Note: the PDK is modified. The flow below ran on ASAP7 with modified .lib files, in which the cells' delays, pin capacitances and power were randomly rescaled. The results are therefore not those of the original ASAP7. The other PDK files (.lef, .gds, wire RC) are unchanged.

===== src/rtl/vga_text_console.sv =====
// vga_text_console
//   Character-stream front end for the vga_text video RAM port. Takes bytes
//   over a valid/ready handshake, keeps a cursor, interprets CR/LF/BS/FF,
//   auto-wraps at end of line and hardware-scrolls by copying video RAM.
//
// Ports
//   vclk        video/system clock (same clock as vga_text)
//   rst_n       synchronous reset, active low
//   char_in     input byte; char_valid qualifies it, char_ready accepts it
//   cls         clear-screen pulse, honoured in IDLE only
//   ram_addr    video RAM address   (registered)
//   ram_wdata   video RAM write data (registered)
//   ram_we      video RAM write enable (registered)
//   ram_rdata   video RAM read data for the address on ram_addr
//   cur_col     cursor column (registered)
//   cur_row     cursor row    (registered)
//   busy        high whenever the block is not in IDLE (registered)
module vga_text_console #(
  parameter int         COLS = 80,
  parameter int         ROWS = 30,
  parameter int         AW   = 12,
  parameter logic [7:0] FILL = 8'h20
) (
  input  logic                      vclk,
  input  logic                      rst_n,
  input  logic [7:0]                char_in,
  input  logic                      char_valid,
  output logic                      char_ready,
  input  logic                      cls,
  output logic [AW-1:0]             ram_addr,
  output logic [7:0]                ram_wdata,
  output logic                      ram_we,
  input  logic [7:0]                ram_rdata,
  output logic [$clog2(COLS)-1:0]   cur_col,
  output logic [$clog2(ROWS)-1:0]   cur_row,
  output logic                      busy
);

  localparam int CW = $clog2(COLS);
  localparam int RW = $clog2(ROWS);

  // Last cell of the screen and first cell of the bottom row.
  localparam logic [AW-1:0] LAST_CELL  = AW'(COLS*ROWS - 1);
  localparam logic [AW-1:0] LAST_COPY  = AW'(COLS*(ROWS-1) - 1);
  localparam logic [AW-1:0] BOTTOM_ROW = AW'(COLS*(ROWS-1));
  localparam logic [AW-1:0] ROW_STRIDE = AW'(COLS);
  localparam logic [CW-1:0] LAST_COL   = CW'(COLS - 1);
  localparam logic [RW-1:0] LAST_ROW   = RW'(ROWS - 1);

  typedef enum logic [2:0] {
    CLEAR,
    IDLE,
    EXEC,
    SCROLL_RD,
    SCROLL_WR,
    SCROLL_FILL
  } state_t;

  state_t          state, state_d;
  logic [AW-1:0]   cnt, cnt_d;
  logic [CW-1:0]   col_d;
  logic [RW-1:0]   row_d;
  logic [AW-1:0]   row_base, row_base_d;
  logic [7:0]      byte_q, byte_d;
  logic [AW-1:0]   addr_d;
  logic [7:0]      wdata_d;
  logic            we_d;
  logic            adv_row;

  assign char_ready = (state == IDLE) & ~cls;

  always_comb begin
    state_d    = state;
    cnt_d      = cnt;
    col_d      = cur_col;
    row_d      = cur_row;
    row_base_d = row_base;
    byte_d     = byte_q;
    addr_d     = ram_addr;
    wdata_d    = ram_wdata;
    we_d       = 1'b0;
    adv_row    = 1'b0;

    case (state)
      CLEAR: begin
        we_d    = 1'b1;
        addr_d  = cnt;
        wdata_d = FILL;
        if (cnt == LAST_CELL) begin
          cnt_d      = '0;
          col_d      = '0;
          row_d      = '0;
          row_base_d = '0;
          state_d    = IDLE;
        end else begin
          cnt_d = cnt + 1'b1;
        end
      end

      IDLE: begin
        // cls wins over a simultaneous byte; char_ready is already low.
        if (cls) begin
          cnt_d   = '0;
          state_d = CLEAR;
        end else if (char_valid) begin
          byte_d  = char_in;
          state_d = EXEC;
        end
      end

      EXEC: begin
        state_d = IDLE;
        if (byte_q >= 8'h20) begin
          we_d    = 1'b1;
          addr_d  = row_base + AW'(cur_col);
          wdata_d = byte_q;
          if (cur_col == LAST_COL) begin
            col_d   = '0;
            adv_row = 1'b1;
          end else begin
            col_d = cur_col + 1'b1;
          end
        end else begin
          case (byte_q)
            8'h0D: col_d = '0;
            8'h0A: begin
              col_d   = '0;
              adv_row = 1'b1;
            end
            8'h08: if (cur_col != '0) col_d = cur_col - 1'b1;
            8'h0C: begin
              cnt_d   = '0;
              state_d = CLEAR;
            end
            default: ;
          endcase
        end
        // Moving past the bottom row keeps the cursor on it and scrolls.
        if (adv_row) begin
          if (cur_row == LAST_ROW) begin
            cnt_d   = '0;
            state_d = SCROLL_RD;
          end else begin
            row_d      = cur_row + 1'b1;
            row_base_d = row_base + ROW_STRIDE;
          end
        end
      end

      // Copy cell cnt+COLS down to cnt. The source address sits on ram_addr
      // for one cycle; its data is on ram_rdata by the following edge, where
      // SCROLL_WR captures it into the write.
      SCROLL_RD: begin
        addr_d  = cnt + ROW_STRIDE;
        state_d = SCROLL_WR;
      end

      SCROLL_WR: begin
        we_d    = 1'b1;
        addr_d  = cnt;
        wdata_d = ram_rdata;
        if (cnt == LAST_COPY) begin
          cnt_d   = BOTTOM_ROW;
          state_d = SCROLL_FILL;
        end else begin
          cnt_d   = cnt + 1'b1;
          state_d = SCROLL_RD;
        end
      end

      SCROLL_FILL: begin
        we_d    = 1'b1;
        addr_d  = cnt;
        wdata_d = FILL;
        if (cnt == LAST_CELL) begin
          cnt_d   = '0;
          state_d = IDLE;
        end else begin
          cnt_d = cnt + 1'b1;
        end
      end

      default: begin
        cnt_d   = '0;
        state_d = CLEAR;
      end
    endcase
  end

  always_ff @(posedge vclk) begin
    if (!rst_n) begin
      state     <= CLEAR;
      cnt       <= '0;
      cur_col   <= '0;
      cur_row   <= '0;
      row_base  <= '0;
      byte_q    <= '0;
      ram_addr  <= '0;
      ram_wdata <= '0;
      ram_we    <= 1'b0;
      busy      <= 1'b1;
    end else begin
      state     <= state_d;
      cnt       <= cnt_d;
      cur_col   <= col_d;
      cur_row   <= row_d;
      row_base  <= row_base_d;
      byte_q    <= byte_d;
      ram_addr  <= addr_d;
      ram_wdata <= wdata_d;
      ram_we    <= we_d;
      busy      <= (state_d != IDLE);
    end
  end

endmodule


===== config.mk =====
export PLATFORM = asap7
export DESIGN_NAME = vga_text_console
export DESIGN_NICKNAME = d
export VERILOG_FILES = /design/src/rtl/vga_text_console.sv
export SDC_FILE = /design/constraint.sdc
export NUM_CORES = 1
export LEC_CHECK = 0
export BUFFER_PORTS_ARGS = -buffer_cell BUFx2_ASAP7_75t_R
export CAP_MARGIN = 25
export CORE_ASPECT_RATIO = 0.8
export CORE_MARGIN = 1.2
export CORE_UTILIZATION = 50
export CORNER = WC
export CTS_CLUSTER_SIZE = 24
export DETAILED_ROUTE_END_ITERATION = 8
export GPL_TIMING_DRIVEN = 0
export PLACE_DENSITY = 0.74
export SYNTH_ARGS = -nofsm -noshare
export SYNTH_HDL_FRONTEND = slang
export SYNTH_SLANG_ARGS = --single-unit
export WC_NLDM_LIB_FILES = /design/modified/asap7sc7p5t_AO_RVT_SS_nldm_211120.lib /design/modified/asap7sc7p5t_INVBUF_RVT_SS_nldm_220122.lib /design/modified/asap7sc7p5t_OA_RVT_SS_nldm_211120.lib /design/modified/asap7sc7p5t_SIMPLE_RVT_SS_nldm_211120.lib /design/modified/asap7sc7p5t_SEQ_RVT_SS_nldm_220123.lib

===== constraint.sdc =====
# times in ps, capacitances in fF
create_clock -name vclk -period 390 [get_ports vclk]
set_input_delay 39 -clock vclk [delete_from_list [all_inputs] [get_ports vclk]]
set_output_delay 39 -clock vclk [all_outputs]
set_load 1 [all_outputs]

===== asap7_excerpts/config.mk =====
# Some lines of asap7/config.mk
# The design's config.mk overrides what is set with ?=.
export DONT_USE_CELLS          = *x1p*_ASAP7* *xp*_ASAP7*
export DONT_USE_CELLS          += SDF* ICG*
export MIN_ROUTING_LAYER       ?= M2
export MIN_CLK_ROUTING_LAYER   ?= M4
export MAX_ROUTING_LAYER       ?= M7

===== asap7_excerpts/tech.lef =====
# Some lines of asap7/lef/asap7_tech_1x_201209.lef
LAYER M2
  TYPE ROUTING ;
  DIRECTION HORIZONTAL ;
  WIDTH 0.018 ;
  PITCH 0.045 0.036 ;
END M2
LAYER M3
  TYPE ROUTING ;
  DIRECTION VERTICAL ;
  PITCH 0.036 ;
  WIDTH 0.018 ;
END M3
LAYER M4
  TYPE ROUTING ;
  DIRECTION HORIZONTAL ;
  PITCH 0.048 ;
  WIDTH 0.024 ;
END M4
LAYER M5
  TYPE ROUTING ;
  DIRECTION VERTICAL ;
  PITCH 0.048 ;
  WIDTH 0.024 ;
END M5
LAYER M6
  TYPE ROUTING ;
  DIRECTION HORIZONTAL ;
  PITCH 0.064 ;
  WIDTH 0.032 ;
END M6
LAYER M7
  TYPE ROUTING ;
  DIRECTION VERTICAL ;
  PITCH 0.064 ;
  WIDTH 0.032 ;
  TYPE ROUTING ;
  DIRECTION VERTICAL ;
END M7
# Some lines of asap7/lef/asap7sc7p5t_28_R_1x_220121a.lef
SITE asap7sc7p5t
  CLASS CORE ;
  SIZE 0.054 BY 0.270 ;
END asap7sc7p5t

===== asap7_excerpts/setRC.tcl =====
# Some lines of asap7/setRC.tcl
# kohm/um and fF/um, for estimates until the routed wires are extracted.
set_layer_rc -layer M2 -resistance 4.62311E-02 -capacitance 1.84542E-01
set_layer_rc -layer M3 -resistance 3.63251E-02 -capacitance 1.53955E-01
set_layer_rc -layer M4 -resistance 2.03083E-02 -capacitance 1.89434E-01
set_layer_rc -layer M5 -resistance 1.93005E-02 -capacitance 1.71593E-01
set_layer_rc -layer M6 -resistance 1.18619E-02 -capacitance 1.76146E-01
set_layer_rc -layer M7 -resistance 1.25311E-02 -capacitance 1.47030E-01
set_wire_rc -signal -resistance 3.23151E-02 -capacitance 1.73323E-01
set_wire_rc -clock -resistance 5.13971E-02 -capacitance 1.44549E-01

===== asap7_excerpts/modified/cells.lib =====
/* modified .lib (not the original values) */
/* Excerpt of the modified library that the flow read. Cells: for some kinds of gate, the type with
   the most instances after synthesis of the first run. It also covers part of the worst setup path
   after synthesis of the first run. Delay tables are given for some arcs of that path, cut to the
   rows and columns near its slews and loads. Of an arc's conditions, only those that set its delay
   on the path are kept. Further tables are examples, with their first few index points only. All
   files have the units and conditions of the first. Everything else is left out. */
/* /design/modified/asap7sc7p5t_AO_RVT_SS_nldm_211120.lib (modified) */
library (asap7sc7p5t_AO_RVT_SS_nldm_211120) {
  delay_model : table_lookup;
  capacitive_load_unit (1,ff);
  leakage_power_unit : "1pW";
  time_unit : "1ps";
  voltage_unit : "1V";
  nom_voltage : 0.63;
  lu_table_template (delay_template_7x7_x1) {
    variable_1 : input_net_transition;
    variable_2 : total_output_net_capacitance;
  }
  cell (AO21x1_ASAP7_75t_R) {
    area : 0.08748;
    leakage_power () {
      value : 3318.79;
    }
    pin (Y) {
      direction : output;
      function : "(A1 * A2) + (B)";
      max_capacitance : 46.08;
    }
    pin (A1) {
      direction : input;
      capacitance : 0.452765;
    }
    pin (A2) {
      direction : input;
      capacitance : 0.464862;
    }
    pin (B) {
      direction : input;
      capacitance : 0.465644;
    }
  }
  cell (AOI21x1_ASAP7_75t_R) {
    area : 0.11664;
    pin (Y) {
      direction : output;
      function : "(!A1 * !B) + (!A2 * !B)";
      max_capacitance : 23.04;
      timing () {
        related_pin : "A2";
        timing_sense : negative_unate;
        timing_type : combinational;
        cell_rise (delay_template_7x7_x1) {
          index_1 ("20, 40, 80");
          index_2 ("0.36, 0.72, 1.44");
          values ( \
            "11.1683, 12.799, 15.9419", \
            "13.5737, 15.5326, 19.1741", \
            "16.7838, 19.2321, 23.7721" \
          );
        }
      }
    }
    pin (A1) {
      direction : input;
      capacitance : 0.905916;
    }
    pin (A2) {
      direction : input;
      capacitance : 0.77911;
    }
    pin (B) {
      direction : input;
      capacitance : 0.938388;
    }
  }
}
/* /design/modified/asap7sc7p5t_INVBUF_RVT_SS_nldm_220122.lib (modified) */
library (asap7sc7p5t_INVBUF_RVT_SS_nldm_211120) {
  lu_table_template (delay_template_7x7_x1) {
    variable_1 : input_net_transition;
    variable_2 : total_output_net_capacitance;
  }
  power_lut_template (power_template_7x7_x1) {
    variable_1 : input_transition_time;
    variable_2 : total_output_net_capacitance;
  }
  cell (BUFx2_ASAP7_75t_R) {
    area : 0.0729;
    leakage_power () {
      value : 2017.91;
    }
    pin (Y) {
      direction : output;
      function : "A";
      max_capacitance : 92.16;
      internal_power () {
        related_pin : "A";
        rise_power (power_template_7x7_x1) {
          index_1 ("5, 10, 20");
          index_2 ("1.44, 2.88");
          values ( \
            "0.116394, 0.121695", \
            "0.114785, 0.119909", \
            "0.111245, 0.115586" \
          );
        }
      }
    }
    pin (A) {
      direction : input;
      capacitance : 0.541955;
    }
  }
  cell (BUFx6f_ASAP7_75t_R) {
    area : 0.1458;
    pin (Y) {
      direction : output;
      function : "A";
      max_capacitance : 184.32;
      timing () {
        related_pin : "A";
        timing_sense : positive_unate;
        timing_type : combinational;
        cell_fall (delay_template_7x7_x1) {
          index_1 ("10, 20, 40");
          index_2 ("2.88, 5.76");
          values ( \
            "20.2601, 22.9145", \
            "23.0466, 25.754", \
            "28.551, 31.277" \
          );
        }
      }
    }
    pin (A) {
      direction : input;
      capacitance : 1.19759;
    }
  }
  cell (INVx1_ASAP7_75t_R) {
    area : 0.04374;
    leakage_power () {
      value : 1527.46;
    }
    pin (Y) {
      direction : output;
      function : "!A";
      max_capacitance : 46.08;
      timing () {
        related_pin : "A";
        timing_sense : negative_unate;
        timing_type : combinational;
        cell_rise (delay_template_7x7_x1) {
          index_1 ("5, 10, 20");
          index_2 ("0.72, 1.44");
          values ( \
            "6.06098, 8.92021", \
            "7.14036, 10.0193", \
            "9.2781, 12.2176" \
          );
        }
      }
    }
    pin (A) {
      direction : input;
      capacitance : 0.463013;
    }
  }
}
/* /design/modified/asap7sc7p5t_OA_RVT_SS_nldm_211120.lib (modified) */
library (asap7sc7p5t_OA_RVT_SS_nldm_211120) {
  lu_table_template (delay_template_7x7_x1) {
    variable_1 : input_net_transition;
    variable_2 : total_output_net_capacitance;
  }
  power_lut_template (power_template_7x7_x1) {
    variable_1 : input_transition_time;
    variable_2 : total_output_net_capacitance;
  }
  cell (OA21x2_ASAP7_75t_R) {
    area : 0.10206;
    leakage_power () {
      value : 3493.95;
    }
    pin (Y) {
      direction : output;
      function : "(A1 * B) + (A2 * B)";
      max_capacitance : 92.16;
      internal_power () {
        related_pin : "B";
        when : "(!A1 * A2)";
        rise_power (power_template_7x7_x1) {
          index_1 ("5, 10, 20");
          index_2 ("1.44, 2.88, 5.76");
          values ( \
            "0.173444, 0.181063, 0.188162", \
            "0.171017, 0.178368, 0.185589", \
            "0.166919, 0.173575, 0.180786" \
          );
        }
      }
    }
    pin (A1) {
      direction : input;
      capacitance : 0.384754;
    }
    pin (A2) {
      direction : input;
      capacitance : 0.407193;
    }
    pin (B) {
      direction : input;
      capacitance : 0.398706;
    }
  }
  cell (OA31x2_ASAP7_75t_R) {
    area : 0.2187;
    pin (Y) {
      direction : output;
      function : "(A1 * B1) + (A2 * B1) + (A3 * B1)";
      max_capacitance : 92.16;
      timing () {
        related_pin : "B1";
        timing_sense : positive_unate;
        timing_type : combinational;
        when : "(A1 * !A2 * !A3)";
        cell_fall (delay_template_7x7_x1) {
          index_1 ("20, 40, 80");
          index_2 ("1.44, 2.88, 5.76");
          values ( \
            "37.463, 42.5299, 50.4531", \
            "43.6957, 48.752, 56.6734", \
            "55.1857, 60.2356, 68.2415" \
          );
        }
      }
    }
    pin (A1) {
      direction : input;
      capacitance : 0.615862;
    }
    pin (A2) {
      direction : input;
      capacitance : 0.619057;
    }
    pin (A3) {
      direction : input;
      capacitance : 0.753068;
    }
    pin (B1) {
      direction : input;
      capacitance : 0.349618;
    }
  }
}
/* /design/modified/asap7sc7p5t_SIMPLE_RVT_SS_nldm_211120.lib (modified) */
library (asap7sc7p5t_SIMPLE_RVT_SS_nldm_211120) {
  lu_table_template (delay_template_7x7_x1) {
    variable_1 : input_net_transition;
    variable_2 : total_output_net_capacitance;
  }
  cell (AND3x1_ASAP7_75t_R) {
    area : 0.08748;
    leakage_power () {
      value : 2276.78;
    }
    pin (Y) {
      direction : output;
      function : "(A * B * C)";
      max_capacitance : 46.08;
      timing () {
        related_pin : "A";
        timing_sense : positive_unate;
        timing_type : combinational;
        cell_rise (delay_template_7x7_x1) {
          index_1 ("5, 10");
          index_2 ("0.72, 1.44");
          values ( \
            "18.1233, 21.4202", \
            "18.8074, 22.0848" \
          );
        }
      }
    }
    pin (A) {
      direction : input;
      capacitance : 0.559641;
    }
    pin (B) {
      direction : input;
      capacitance : 0.521356;
    }
    pin (C) {
      direction : input;
      capacitance : 0.52055;
    }
  }
  cell (NAND2x1_ASAP7_75t_R) {
    area : 0.08748;
    leakage_power () {
      value : 1529.85;
    }
    pin (Y) {
      direction : output;
      function : "(!A) + (!B)";
      max_capacitance : 46.08;
      timing () {
        related_pin : "A";
        timing_sense : negative_unate;
        timing_type : combinational;
        cell_rise (delay_template_7x7_x1) {
          index_1 ("5, 10");
          index_2 ("0.72, 1.44");
          values ( \
            "8.00099, 10.538", \
            "8.87983, 11.4386" \
          );
        }
      }
    }
    pin (A) {
      direction : input;
      capacitance : 0.804662;
    }
    pin (B) {
      direction : input;
      capacitance : 0.804266;
    }
  }
  cell (NOR2x1_ASAP7_75t_R) {
    area : 0.08748;
    leakage_power () {
      value : 1514.83;
    }
    pin (Y) {
      direction : output;
      function : "(!A * !B)";
      max_capacitance : 46.08;
      timing () {
        related_pin : "A";
        timing_sense : negative_unate;
        timing_type : combinational;
        cell_rise (delay_template_7x7_x1) {
          index_1 ("5, 10, 20");
          index_2 ("0.72, 1.44");
          values ( \
            "9.2035, 12.2726", \
            "10.2807, 13.3725", \
            "12.1455, 15.2604" \
          );
        }
      }
    }
    pin (A) {
      direction : input;
      capacitance : 0.648741;
    }
    pin (B) {
      direction : input;
      capacitance : 0.659401;
    }
  }
  cell (OR2x6_ASAP7_75t_R) {
    area : 0.17496;
    pin (Y) {
      direction : output;
      function : "(A) + (B)";
      max_capacitance : 184.32;
      timing () {
        related_pin : "B";
        timing_sense : positive_unate;
        timing_type : combinational;
        cell_fall (delay_template_7x7_x1) {
          index_1 ("20, 40");
          index_2 ("2.88, 5.76, 11.52");
          values ( \
            "38.3435, 42.2147, 48.3927", \
            "42.7329, 46.5951, 52.742" \
          );
        }
      }
    }
    pin (A) {
      direction : input;
      capacitance : 0.721518;
    }
    pin (B) {
      direction : input;
      capacitance : 0.710645;
    }
  }
  cell (OR3x1_ASAP7_75t_R) {
    area : 0.08748;
    leakage_power () {
      value : 2463.57;
    }
    pin (Y) {
      direction : output;
      function : "(A) + (B) + (C)";
      max_capacitance : 46.08;
    }
    pin (A) {
      direction : input;
      capacitance : 0.417376;
    }
    pin (B) {
      direction : input;
      capacitance : 0.388286;
    }
    pin (C) {
      direction : input;
      capacitance : 0.388682;
    }
  }
  cell (XNOR2x2_ASAP7_75t_R) {
    area : 0.16038;
    leakage_power () {
      value : 5674.33;
    }
    pin (Y) {
      direction : output;
      function : "(A * B) + (!A * !B)";
      max_capacitance : 92.16;
      timing () {
        related_pin : "A";
        timing_sense : positive_unate;
        timing_type : combinational;
        when : "B";
        cell_rise (delay_template_7x7_x1) {
          index_1 ("5, 10, 20");
          index_2 ("1.44, 2.88");
          values ( \
            "25.4585, 30.1568", \
            "26.515, 31.215", \
            "28.5974, 33.2888" \
          );
        }
      }
    }
    pin (A) {
      direction : input;
      capacitance : 0.640556;
    }
    pin (B) {
      direction : input;
      capacitance : 0.609742;
    }
  }
}
/* /design/modified/asap7sc7p5t_SEQ_RVT_SS_nldm_220123.lib (modified) */
library (asap7sc7p5t_SEQ_RVT_SS_nldm_220123) {
  lu_table_template (delay_template_7x7) {
    variable_1 : input_net_transition;
    variable_2 : total_output_net_capacitance;
  }
  power_lut_template (passive_power_template_7x1) {
    variable_1 : input_transition_time;
  }
  cell (DFFHQNx1_ASAP7_75t_R) {
    area : 0.2916;
    leakage_power () {
      value : 4376.05;
    }
    pin (QN) {
      direction : output;
      function : "IQN";
      max_capacitance : 46.08;
      timing () {
        related_pin : "CLK";
        timing_sense : non_unate;
        timing_type : rising_edge;
        cell_fall (delay_template_7x7) {
          index_1 ("5, 10");
          index_2 ("1.44, 2.88, 5.76");
          values ( \
            "43.2608, 50.5845, 61.2466", \
            "44.2737, 51.6046, 62.2698" \
          );
        }
      }
    }
    pin (CLK) {
      direction : input;
      capacitance : 0.46897;
      internal_power () {
        when : "(!D * !QN)";
        fall_power (passive_power_template_7x1) {
          index_1 ("5, 10, 20");
          values ( \
            "0.361042, 0.359359, 0.356082" \
          );
        }
      }
    }
    pin (D) {
      direction : input;
      capacitance : 0.550962;
    }
    ff (IQN,IQNN) {
      clocked_on : "CLK";
      next_state : "!D";
    }
  }
}

The following results are with the modified .lib, not the original.
**The excerpt's cells in the synthesized netlist of the first run**

Instances and area:

| library cell | number | area (µm²) |
|---|---|---|
| INVx1 | 73 | 3.193 |
| DFFHQNx1 | 65 | 18.954 |
| BUFx2 | 65 | 4.738 |
| OA21x2 | 38 | 3.878 |
| AO21x1 | 34 | 2.974 |
| OR3x1 | 31 | 2.712 |
| AND3x1 | 25 | 2.187 |
| NOR2x1 | 14 | 1.225 |
| NAND2x1 | 13 | 1.137 |
| XNOR2x2 | 12 | 1.925 |
| AOI21x1 | 5 | 0.583 |
| OA31x2 | 3 | 0.656 |
| OR2x6 | 1 | 0.175 |
| BUFx6f | 1 | 0.146 |
| other types (21) | 164 | 18.808 |
| all cells | 544 | 63.292 |

**Slew, load and delay along the worst setup path after synthesis of the first run**

OpenSTA, ideal clock, no wires.

- Path kind: reg-to-reg
- Clock arrival at the launching flip-flop: 0.0 ps

Arc by arc:

| library cell | pins | edges | slew at the input (ps) | fanout | load (fF) | cell delay (ps) | output arrival (ps) |
|---|---|---|---|---|---|---|---|
| DFFHQNx1 | CLK to QN | rise to fall | 0.0 | 7 | 2.88 | 49.6 | 49.6 |
| OR5x2 | E to Y | fall to fall | 30.8 | 4 | 2.24 | 85.4 | 135.0 |
| OR2x6 | B to Y | fall to fall | 33.3 | 6 | 2.94 | 41.3 | 176.4 |
| OR4x1 | D to Y | fall to fall | 16.3 | 2 | 0.85 | 53.5 | 229.9 |
| OA31x2 | B1 to Y | fall to fall | 21.1 | 9 | 5.34 | 49.6 | 279.5 |
| BUFx6f | A to Y | fall to fall | 32.2 | 10 | 5.44 | 28.8 | 308.3 |
| OR3x1 | B to Y | fall to fall | 13.5 | 2 | 1.29 | 43.3 | 351.6 |
| AOI21x1 | A2 to Y | fall to rise | 21.9 | 1 | 0.55 | 12.3 | 363.9 |

- Data arrival time: 363.9 ps
- Data required time: 374.0 ps
- Setup slack: 10.1 ps

The following results are with the modified .lib, not the original.
==> qor.yml, run 1 <==
setup_path:
  critPathBufInv: 1
  max_stage_delay_ps: 79
  setup.worst_path.class: "reg2reg"
  cp_top_family: "simple AND/OR/NAND/NOR gates"
  path_cells: "OR5x2 > OR2x6 > OR4x1 > OA31x2 > BUFx6f > OR3x1 > AOI21x1"
  arrival_ps: 444
  cp-start-kind: "flip-flop"
  cp_data_required_time_ps: 451
  endpoint_kind: "flip-flop"
  r2r_slack_ps: 7
  crit_slowest_cell: "OR5x2"
  crit_path_max_fanout: 6
clock_network:
  numClockSinks: 65
  worstSkewPairLatency_ps: 75
  clk_pin_slew_ps: 30
  cts.path.max_buffers: 2
  cts_buffers: 9
  root_buffer: "BUFx4"
  cts_tree: "done"
  htreeDepth: 3
  postCtsHoldBufs: 0
timing:
  rsz0062_at_grt: "no"
  hold_viol: 0
  finalClockSkew_ps: 5.18
  relSlewSlack_pct: 82.9
  period_share_pct: 98.3
  timing.fmax_mhz: 2610
  worstMarginPinSlew_ps: 54.8
  drv_slew: 0
  period_needed_ps: 383
  setup_viol: 0
floorplan:
  ios: 55
  num_rows: 36
  coreArea_um2: 122
  dieArea_um2: 187
  chipWidth_um: 15.0
  start_util_pct: 52.0
  fp.dieH_um: 12.5
place:
  gp_congestion: 0.578
  dpl.cell_count: 670
  place_area_um2: 69.3
  dp_hpwl_um: 1060
  io_buffers: 54
grt:
  grt_pass1_wl_um: 2170
  grt_pass1_vias: 4610
  grt_overflow: 0
  grt_max_degree: 13
  grtUsageTotal_pct: 9.07
worst_hold_path:
  hold_path.class: "in2reg"
synth:
  synth_nets: 564
  syn_inst: 544
  ys_warn_count: 1
  synth_area_um2: 63.3
  yosys.cell_types.count: 35
  synth.avg_cell_area_um2: 0.116
  yosysSeqAreaShare_pct: 29.9
  synth_area_leaders: "DFFHQNx1 (30%), BUFx2 (7.5%), OA211x2 (6.3%)"
  synth_area_leader_cell: "DFFHQNx1"
  ys_ff_latch: 65
  synth_top_area_share_pct: 29.9
detailed_routing:
  dr_total_vias: 5260
  drtPass1Iterations: 4
  drc_errors: 0
  viasPerCell: 7.51
  drtIter0Drc: 157
  final_antenna_net_count: 0
  wl_per_cell_um: 2.00
  routed_wl_um: 1400
final_layout:
  final_cells: 700
  syn2layout_area_growth_pct: 16.0
  design_area_um2: 73.4
  most-common-layout-cells: "BUFx2 (132), INVx1 (73), DFFHQNx1 (65)"
  final_nets: 643
  drive_gt1_share_pct: 45.4
  final_common_cell: "BUFx2"
  antenna_cells: 0
power_and_ir_drop:
  vdd_drop_max_v: 0.00255
  p_per_area_mw_per_mm2: 4150
  power_leakage_nw: 1700
job:
  drv_cap: 0
run_status:
  outcome: "finished clean"
-- state kept, by name, summed over array words and instances, names as in the netlist --
name,count
cnt,12
byte_q,8
ram_wdata,8
ram_addr,12
ram_we,1
cur_col,7
cur_row,5
state,3
row_base,8
busy,1
-- report_power, final --
part           total [mW]  switching, mW  internal, mW  leakage (nW)
clock               0.164         0.0642        0.0993          66.7
sequential          0.126       0.000400         0.125           231
combinational      0.0155        0.00648       0.00764          1410
total               0.305         0.0711         0.232          1700
-- through the flow --
step / TNS [ps] / utilization (%) / hold slack, ps / total power, mW / setup slack, ps
after global placement: -12.4 / 56.9 / 48.9 / 0.145 / -11.0
after floorplan: 0 / - / 45.0 / 0.140 / 10.1
after detailed placement: -20.9 / 56.9 / 48.2 / 0.145 / -14.1
after global routing: 0 / 60.3 / 23.8 / 0.313 / 0.420
after CTS: 0 / 59.7 / 25.6 / 0.306 / 2.78
final: 0 / 60.3 / 27.9 / 0.305 / 6.79
-- cell usage after synthesis --
| cell | instances |
|---|---|
| BUFx2 | 65 |
| OR4x2 | 1 |
| OR2x2 | 12 |
| AO21x1 | 34 |
| OR5x1 | 4 |
| AO31x2 | 1 |
| AND3x1 | 25 |
| AND4x1 | 14 |
| OA21x2 | 38 |
| AO222x2 | 2 |
| OA31x2 | 3 |
| NAND2x1 | 13 |
| AOI211x1 | 2 |
| OR3x1 | 31 |
| XNOR2x2 | 12 |
| AO221x1 | 9 |
| DFFHQNx1 | 65 |
| AND2x2 | 24 |
| AND5x1 | 4 |
| OA211x2 | 34 |
| NOR2x1 | 14 |
| XOR2x2 | 3 |
| OR5x2 | 2 |
| INVx1 | 73 |
| NOR3x1 | 1 |
| AO22x1 | 5 |
| OR4x1 | 16 |
| AO32x1 | 8 |
| OA22x2 | 2 |
| OAI21x1 | 14 |
| AOI21x1 | 5 |
| OR2x6 | 1 |
| OAI22x1 | 3 |
| NAND3x1 | 3 |
| BUFx6f | 1 |
-- layer usage --
layer	global-route usage, %	wire, µm	share of wire [%]
M2	21.6	550	39
M3	17.1	643	46
M4	2.78	152	11
M5	2.76	53	3.8
M6	0	0	0
M7	0	0	0
-- final timing paths --
path | from | to | depth (start not counted)
max | cnt[1] | row_base[9] | 7
min | char_in[6] | byte_q[6] | 3
max reg2reg | cnt[1] | row_base[9] | 7
min reg2reg | ram_addr[5] | ram_addr[5] | 1
-- cell type report --
cell class,count,area [µm²]
clock buffers,13,2.67
inverters,73,3.19
fillers,658,48.4
flip-flops and latches,65,19.0
repair buffers,67,4.88
well taps,72,2.10
clock inverters,3,0.248
plain buffers,66,4.88
multi-input cells,341,36.5
-- cell families after synthesis --
family	Yosys count	share of synthesized area, %
simple gates	165	24.6
compound gates	160	28.8
buf+inv	139	12.8
flops	65	29.9
xor+xnor	15	3.80
-- what timing repair did --
item | in CTS | in global routing
setup buffers | 4 | 8
pin swaps | 1 | 3
resized for setup | 0 | 0
cloned | 1 | 1
setup endpoints to repair | 4 | 2
-- worst reg2reg max path: cells and delay by family, from the launching register on --
family / cells / stage delay, ps
flip-flops: 1 / 46
AO/OA/AOI/OAI: 2 / 67
buffers and inverters: 1 / 29
AND/OR/NAND/NOR: 4 / 227
Power figures use the tool's default switching activity.
==> inputs of run 2 (changes only) <==
Settings changed: PLACE_DENSITY 0.74 to 0.71.
Clock period 390 ps to 400 ps, I/O delays scaled along.
The following results are with the modified .lib, not the original.
==> qor.yml, run 2 (synthesis gave the netlist of run 1 again) <==
power_and_ir_drop:
  p_per_area_mw_per_mm2: 3170  # -24%
  vdd_drop_max_v: 0.00122  # -52%
  power_leakage_nw: 1650  # -2.9%
floorplan:
  start_util_pct: 52.0  # unchanged
  coreArea_um2: 122  # unchanged
  num_rows: 36  # unchanged
  fp.dieH_um: 12.5  # unchanged
  dieArea_um2: 187  # unchanged
  ios: 55  # unchanged
  chipWidth_um: 15.0  # unchanged
detailed_routing:
  viasPerCell: 7.62  # +1.4%
  drc_errors: 0  # unchanged
  dr_wl_m4_um: 146  # -3.9%
  wl_m3_um: 641  # -0.31%
  dr_total_vias: 5289  # +0.55%
  drtPass1Iterations: 4  # unchanged
  routed_wl_um: 1400  # +0.29%
  drtIter0Drc: 118  # -25%
  wl_per_cell_um: 2.02  # +1.2%
  final_antenna_net_count: 0  # unchanged
  drt-m2-wl_um: 559  # +1.6%
clock_network:
  htreeDepth: 3  # unchanged
  cts_tree: "done"
  cts.path.max_buffers: 2  # unchanged
  numClockSinks: 65  # unchanged
  worstSkewPairLatency_ps: 73  # about the same
  clk_pin_slew_ps: 27  # -3 ps
  cts_buffers: 9  # unchanged
  ctsResizeCount: 0  # unchanged
  postCtsHoldBufs: 0  # unchanged
  root_buffer: "BUFx4"
setup_path:
  crit_path_max_fanout: 10  # +4
  cp_data_required_time_ps: 461  # +10 ps
  endpoint_kind: "flip-flop"
  arrival_ps: 452  # +8 ps
  setup.worst_path.class: "reg2reg"
  cp-start-kind: "flip-flop"
place:
  gp_congestion: 0.567  # -1.9%
  dpl.cell_count: 670  # unchanged
  dp_hpwl_um: 1060  # +0.42%
  io_buffers: 54  # unchanged
  place_area_um2: 69.3  # unchanged
job:
  drv_cap: 0  # unchanged
timing:
  period_share_pct: 97.8  # -0.49 points
  fin_tns_setup_ps: 0  # unchanged
  worstMarginPinSlew_ps: 57.4  # +2.61 ps
  setup_viol: 0  # unchanged
  finalClockSkew_ps: 5.05  # -0.130 ps
  timing.fmax_mhz: 2560  # -2.0%
  relSlewSlack_pct: 82.1  # -0.82 points
  drv_slew: 0  # unchanged
  hold_viol: 0  # unchanged
  period_needed_ps: 391  # +7.87 ps
final_layout:
  syn2layout_area_growth_pct: 12.9
  final_common_cell: "BUFx2"
  drive_gt1_share_pct: 44.5  # -0.85 points
  antenna_cells: 0  # unchanged
  design_area_um2: 71.4  # -2.7%
  reg_top3: "cnt x12, ram_addr x12"
  final_cells: 694  # -0.86%
  final_nets: 638  # -0.78%
  most-common-layout-cells: "BUFx2 (127), INVx1 (75), DFFHQNx1 (65)"
worst_hold_path:
  hold_path.class: "in2reg"
grt:
  grt_pass1_wl_um: 2220  # +2.3%
  grt_max_degree: 11  # -2
  grt_pass1_vias: 4734  # +2.7%
  grtUsageTotal_pct: 9.27  # +0.20 points
  grt_overflow: 0  # unchanged
run_status:
  outcome: "finished clean"
## run 2: cell types whose count changed in the layout (fill, tap and decap cells not counted), sizes merged
cell,previous run,this run
BUF,146,137
INV,76,79
## run 2: path summary, 6_finish.rpt
check	from	endpoint	slack, ps	cells after the start
max	cnt[0]	row_base[9]	9	7
max reg2reg	cnt[0]	row_base[9]	9	7
min	char_in[5]	byte_q[5]	30	3
min reg2reg	ram_addr[5]	ram_addr[5]	48	1
## run 2: critical path, cell delays in order, from the launching register on
cell	delay [ps]
DFFHQNx1	52
OR5x2	84
OR2x6	43
OR4x1	60
OA31x2	50
BUFx6f	29
OR3x1	45
AOI21x1	13
## run 2: final cells by class
cell class	count	area, µm²
repair buffers	62	4.52
fillers	687	50.3
inverters	73	3.19
plain buffers	66	4.88
clock buffers	9	0.919
flip-flops and latches	65	19.0
multi-input cells	341	36.5
well taps	72	2.10
clock inverters	6	0.394
## run 2: timing repair
item / in CTS / in global routing
pin swaps: 0 / 2
setup endpoints to repair: 1 / 1
setup buffers: 2 / 6
cloned: 1 / 0
## run 2: power breakdown
| group | switching [mW] | internal (mW) | total, mW |
|---|---|---|---|
| Combinational | 0.00635 | 0.00762 | 0.0154 |
| Sequential | 0.000602 | 0.122 | 0.123 |
| Clock | 0.0563 | 0.0316 | 0.0879 |
| Total | 0.0632 | 0.161 | 0.226 |
## run 2: per-stage QoR
stage | utilization [%] | hold WS, ps | worst slack (ps) | power (mW)
floorplan | - | 45.0 | 20.1 | 0.137
global placement | 56.9 | 48.4 | -2.38 | 0.142
detailed placement | 56.9 | 49.1 | -4.74 | 0.142
CTS | 58.3 | 28.1 | 4.04 | 0.227
global route | 58.7 | 25.7 | -0.616 | 0.233
finish | 58.7 | 29.9 | 8.92 | 0.226
## run 2: metal layers
layer  vias up  part of all wire [%]  GRT usage [%]
M1        2048                     -              -
M2        2839                    40           21.8
M3         347                    46           17.5
M4          53                    10           3.11
M5           2                   4.0           2.76
M6           0                 0.071              0
M7           -                     0              0
==> inputs of run 3 (changes only) <==
Settings changed: BUFFER_PORTS_ARGS -buffer_cell BUFx2_ASAP7_75t_R to unset, DONT_BUFFER_PORTS set to 1, PLACE_DENSITY 0.71 to 0.66, RECOVER_POWER set to 25.
The following results are with the modified .lib, not the original.
==> qor.yml, run 3 (synthesis gave the netlist of run 1 again) <==
place:
  dpl.cell_count: 616  # -8.1%
  io_buffers: 0  # -100%
  gp_congestion: 0.575  # +1.5%
  place_area_um2: 65.4  # -5.7%
  dp_hpwl_um: 1040  # -2.3%
final_layout:
  most-common-layout-cells: "INVx1 (73), BUFx2 (71), DFFHQNx1 (65)"
  antenna_cells: 0  # unchanged
  syn2layout_area_growth_pct: 7.56
  reg_top3: "cnt x12, ram_addr x12"
  fill_cells: 664  # -3.3%
  multi_input_area_um2: 36.3  # -0.60%
  design_area_um2: 68.1  # -4.7%
  final_core_util_pct: 55.9  # -2.8 points
  final_cells: 638  # -8.1%
  final_nets: 582  # -8.8%
  final_common_cell: "INVx1"
  drive_gt1_share_pct: 39.4  # -5.1 points
  ff_latch_area_um2: 19.0  # unchanged
grt:
  grt_pass1_vias: 4399  # -7.1%
  grt_max_degree: 12  # +1
  grt_pass1_wl_um: 2180  # -2.0%
  grt_overflow: 0  # unchanged
  grtUsageTotal_pct: 9.12  # -0.15 points
floorplan:
  ios: 55  # unchanged
  start_util_pct: 52.0  # unchanged
  num_rows: 36  # unchanged
  dieArea_um2: 187  # unchanged
  fp.dieH_um: 12.5  # unchanged
  chipWidth_um: 15.0  # unchanged
  coreArea_um2: 122  # unchanged
timing:
  hold_viol: 0  # unchanged
  period_share_pct: 97.5  # -0.22 points
  finalClockSkew_ps: 5.02  # -0.0366 ps
  setup_viol: 0  # unchanged
  drv_slew: 0  # unchanged
  period_needed_ps: 390  # -0.894 ps
  relSlewSlack_pct: 82.7  # +0.60 points
  rsz0062_at_grt: "no"
  timing.fmax_mhz: 2560  # +0.23%
  hold_ws_ps: 11.0  # -18.9 ps
  worstMarginPinSlew_ps: 55.5  # -1.91 ps
setup_path:
  crit_path_max_fanout: 6  # -4
  r2r_end: "cur_row[2]"
  cp_top_family: "simple AND/OR/NAND/NOR gates"
  path_cells: "OR5x2 > OR2x6 > OR4x1 > OA31x2 > BUFx6f > OAI21x1 > OA211x2 > BUFx2"
  arrival_ps: 453  # about the same
  reg2regPathDepth: 8  # +1
  setup.worst_path.class: "reg2reg"
  max_stage_delay_ps: 84  # about the same
  critPathBufInv: 2  # +1
  crit_end: "cur_row[2]"
  timing.rr.start: "cnt[2]"
  worst-path-stages: 8  # +1
  crit_slowest_cell: "OR5x2"
  endpoint_kind: "flip-flop"
  cp_data_required_time_ps: 463  # +2 ps
  cp-start-kind: "flip-flop"
  r2r_slack_ps: 10  # about the same
  critPathLaunch: "cnt[2]"
power_and_ir_drop:
  p_switching_mw: 0.0646  # +2.2%
  clockPowerShare_pct: 47.9  # +9.0 points
  combPwrFrac_pct: 4.4  # -2.4 points
  vdd_drop_max_v: 0.00177  # +45%
  p_seq_share_pct: 47.7  # -6.6 points
  p_sw_share_pct: 25.1  # -2.9 points
  p_int_mw: 0.192  # +19%
  power_leakage_nw: 1580  # -4.8%
  p_per_area_mw_per_mm2: 3790  # +20%
clock_network:
  cts_buffers: 9  # unchanged
  numClockSinks: 65  # unchanged
  clk_pin_slew_ps: 28  # +2 ps
  ctsResizeCount: 0  # unchanged
  root_buffer: "BUFx4"
  cts_tree: "done"
  cts.path.max_buffers: 2  # unchanged
  htreeDepth: 3  # unchanged
  worstSkewPairLatency_ps: 75  # about the same
job:
  drv_cap: 0  # unchanged
detailed_routing:
  drtPass1Iterations: 4  # unchanged
  drt-m2-wl_um: 564  # +0.89%
  routed_wl_um: 1380  # -1.6%
  wl_per_cell_um: 2.17  # +7.1%
  dr_wl_m4_um: 134  # -8.2%
  viasPerCell: 7.77  # +2.0%
  final_antenna_net_count: 0  # unchanged
  drc_errors: 0  # unchanged
  wl_m3_um: 627  # -2.2%
  dr_total_vias: 4960  # -6.2%
  drtIter0Drc: 98  # -17%
run_status:
  outcome: "finished clean"
worst_hold_path:
  hold_path.class: "in2reg"
[run 3: layout make-up]
class | count | area share (%)
Multi-Input combinational cell | 340 | 53.3
Clock buffer | 11 | 2.63
Inverter | 73 | 4.69
Buffer | 66 | 7.17
Clock inverter | 4 | 0.450
Timing Repair Buffer | 7 | 0.857
Sequential cell | 65 | 27.8
Tap cell | 72 | 3.08
[run 3: worst min path at each step]
stage / start / to / slack, ps / depth (start not counted)
2_1_floorplan: ram_addr[5] / ram_addr[5] / 45 / 1
3_3_place_gp: ram_addr[5] / ram_addr[5] / 49 / 1
3_5_place_dp: ram_addr[5] / ram_addr[5] / 49 / 1
4_1_cts: char_valid / state[0] / 2 / 4
5_1_grt: char_in[1] / byte_q[1] / 6 / 2
6_report: char_in[7] / byte_q[7] / 11 / 2
[run 3: timing repair]
action / CTS / global route
setup buffers: 2 / 4
endpoints found under the setup margin: 1 / 6
hold buffers: 0 / 1
pin swaps: 0 / 1
hold endpoints to repair: 0 / 1
[run 3: through the flow]
step           TNS (ps)  power [mW]  setup WS [ps]
2_1_floorplan         0       0.137           20.1
3_3_place_gp      -2.72       0.138          -2.72
3_5_place_dp      -5.74       0.138          -5.74
4_1_cts               0       0.259          0.588
5_1_grt               0       0.265           3.02
6_report              0       0.258           9.81
[run 3: power by group through the flow]
stage	clock [mW]	sequential, mW	combinational, mW
floorplan	0	0.127	0.00971
global placement	0	0.127	0.0109
detailed placement	0	0.127	0.0110
CTS	0.125	0.123	0.0110
global route	0.130	0.123	0.0121
finish	0.123	0.123	0.0115
[run 3: routing by layer]
metal	track usage [%]	vias to the layer above	part of all wire [%]
M2	21.7	2635	41
M4	3.32	58	9.7
M3	16.8	334	45
M7	0	-	0
M1	-	1933	-
M5	2.76	0	4.0
M6	0	0	0
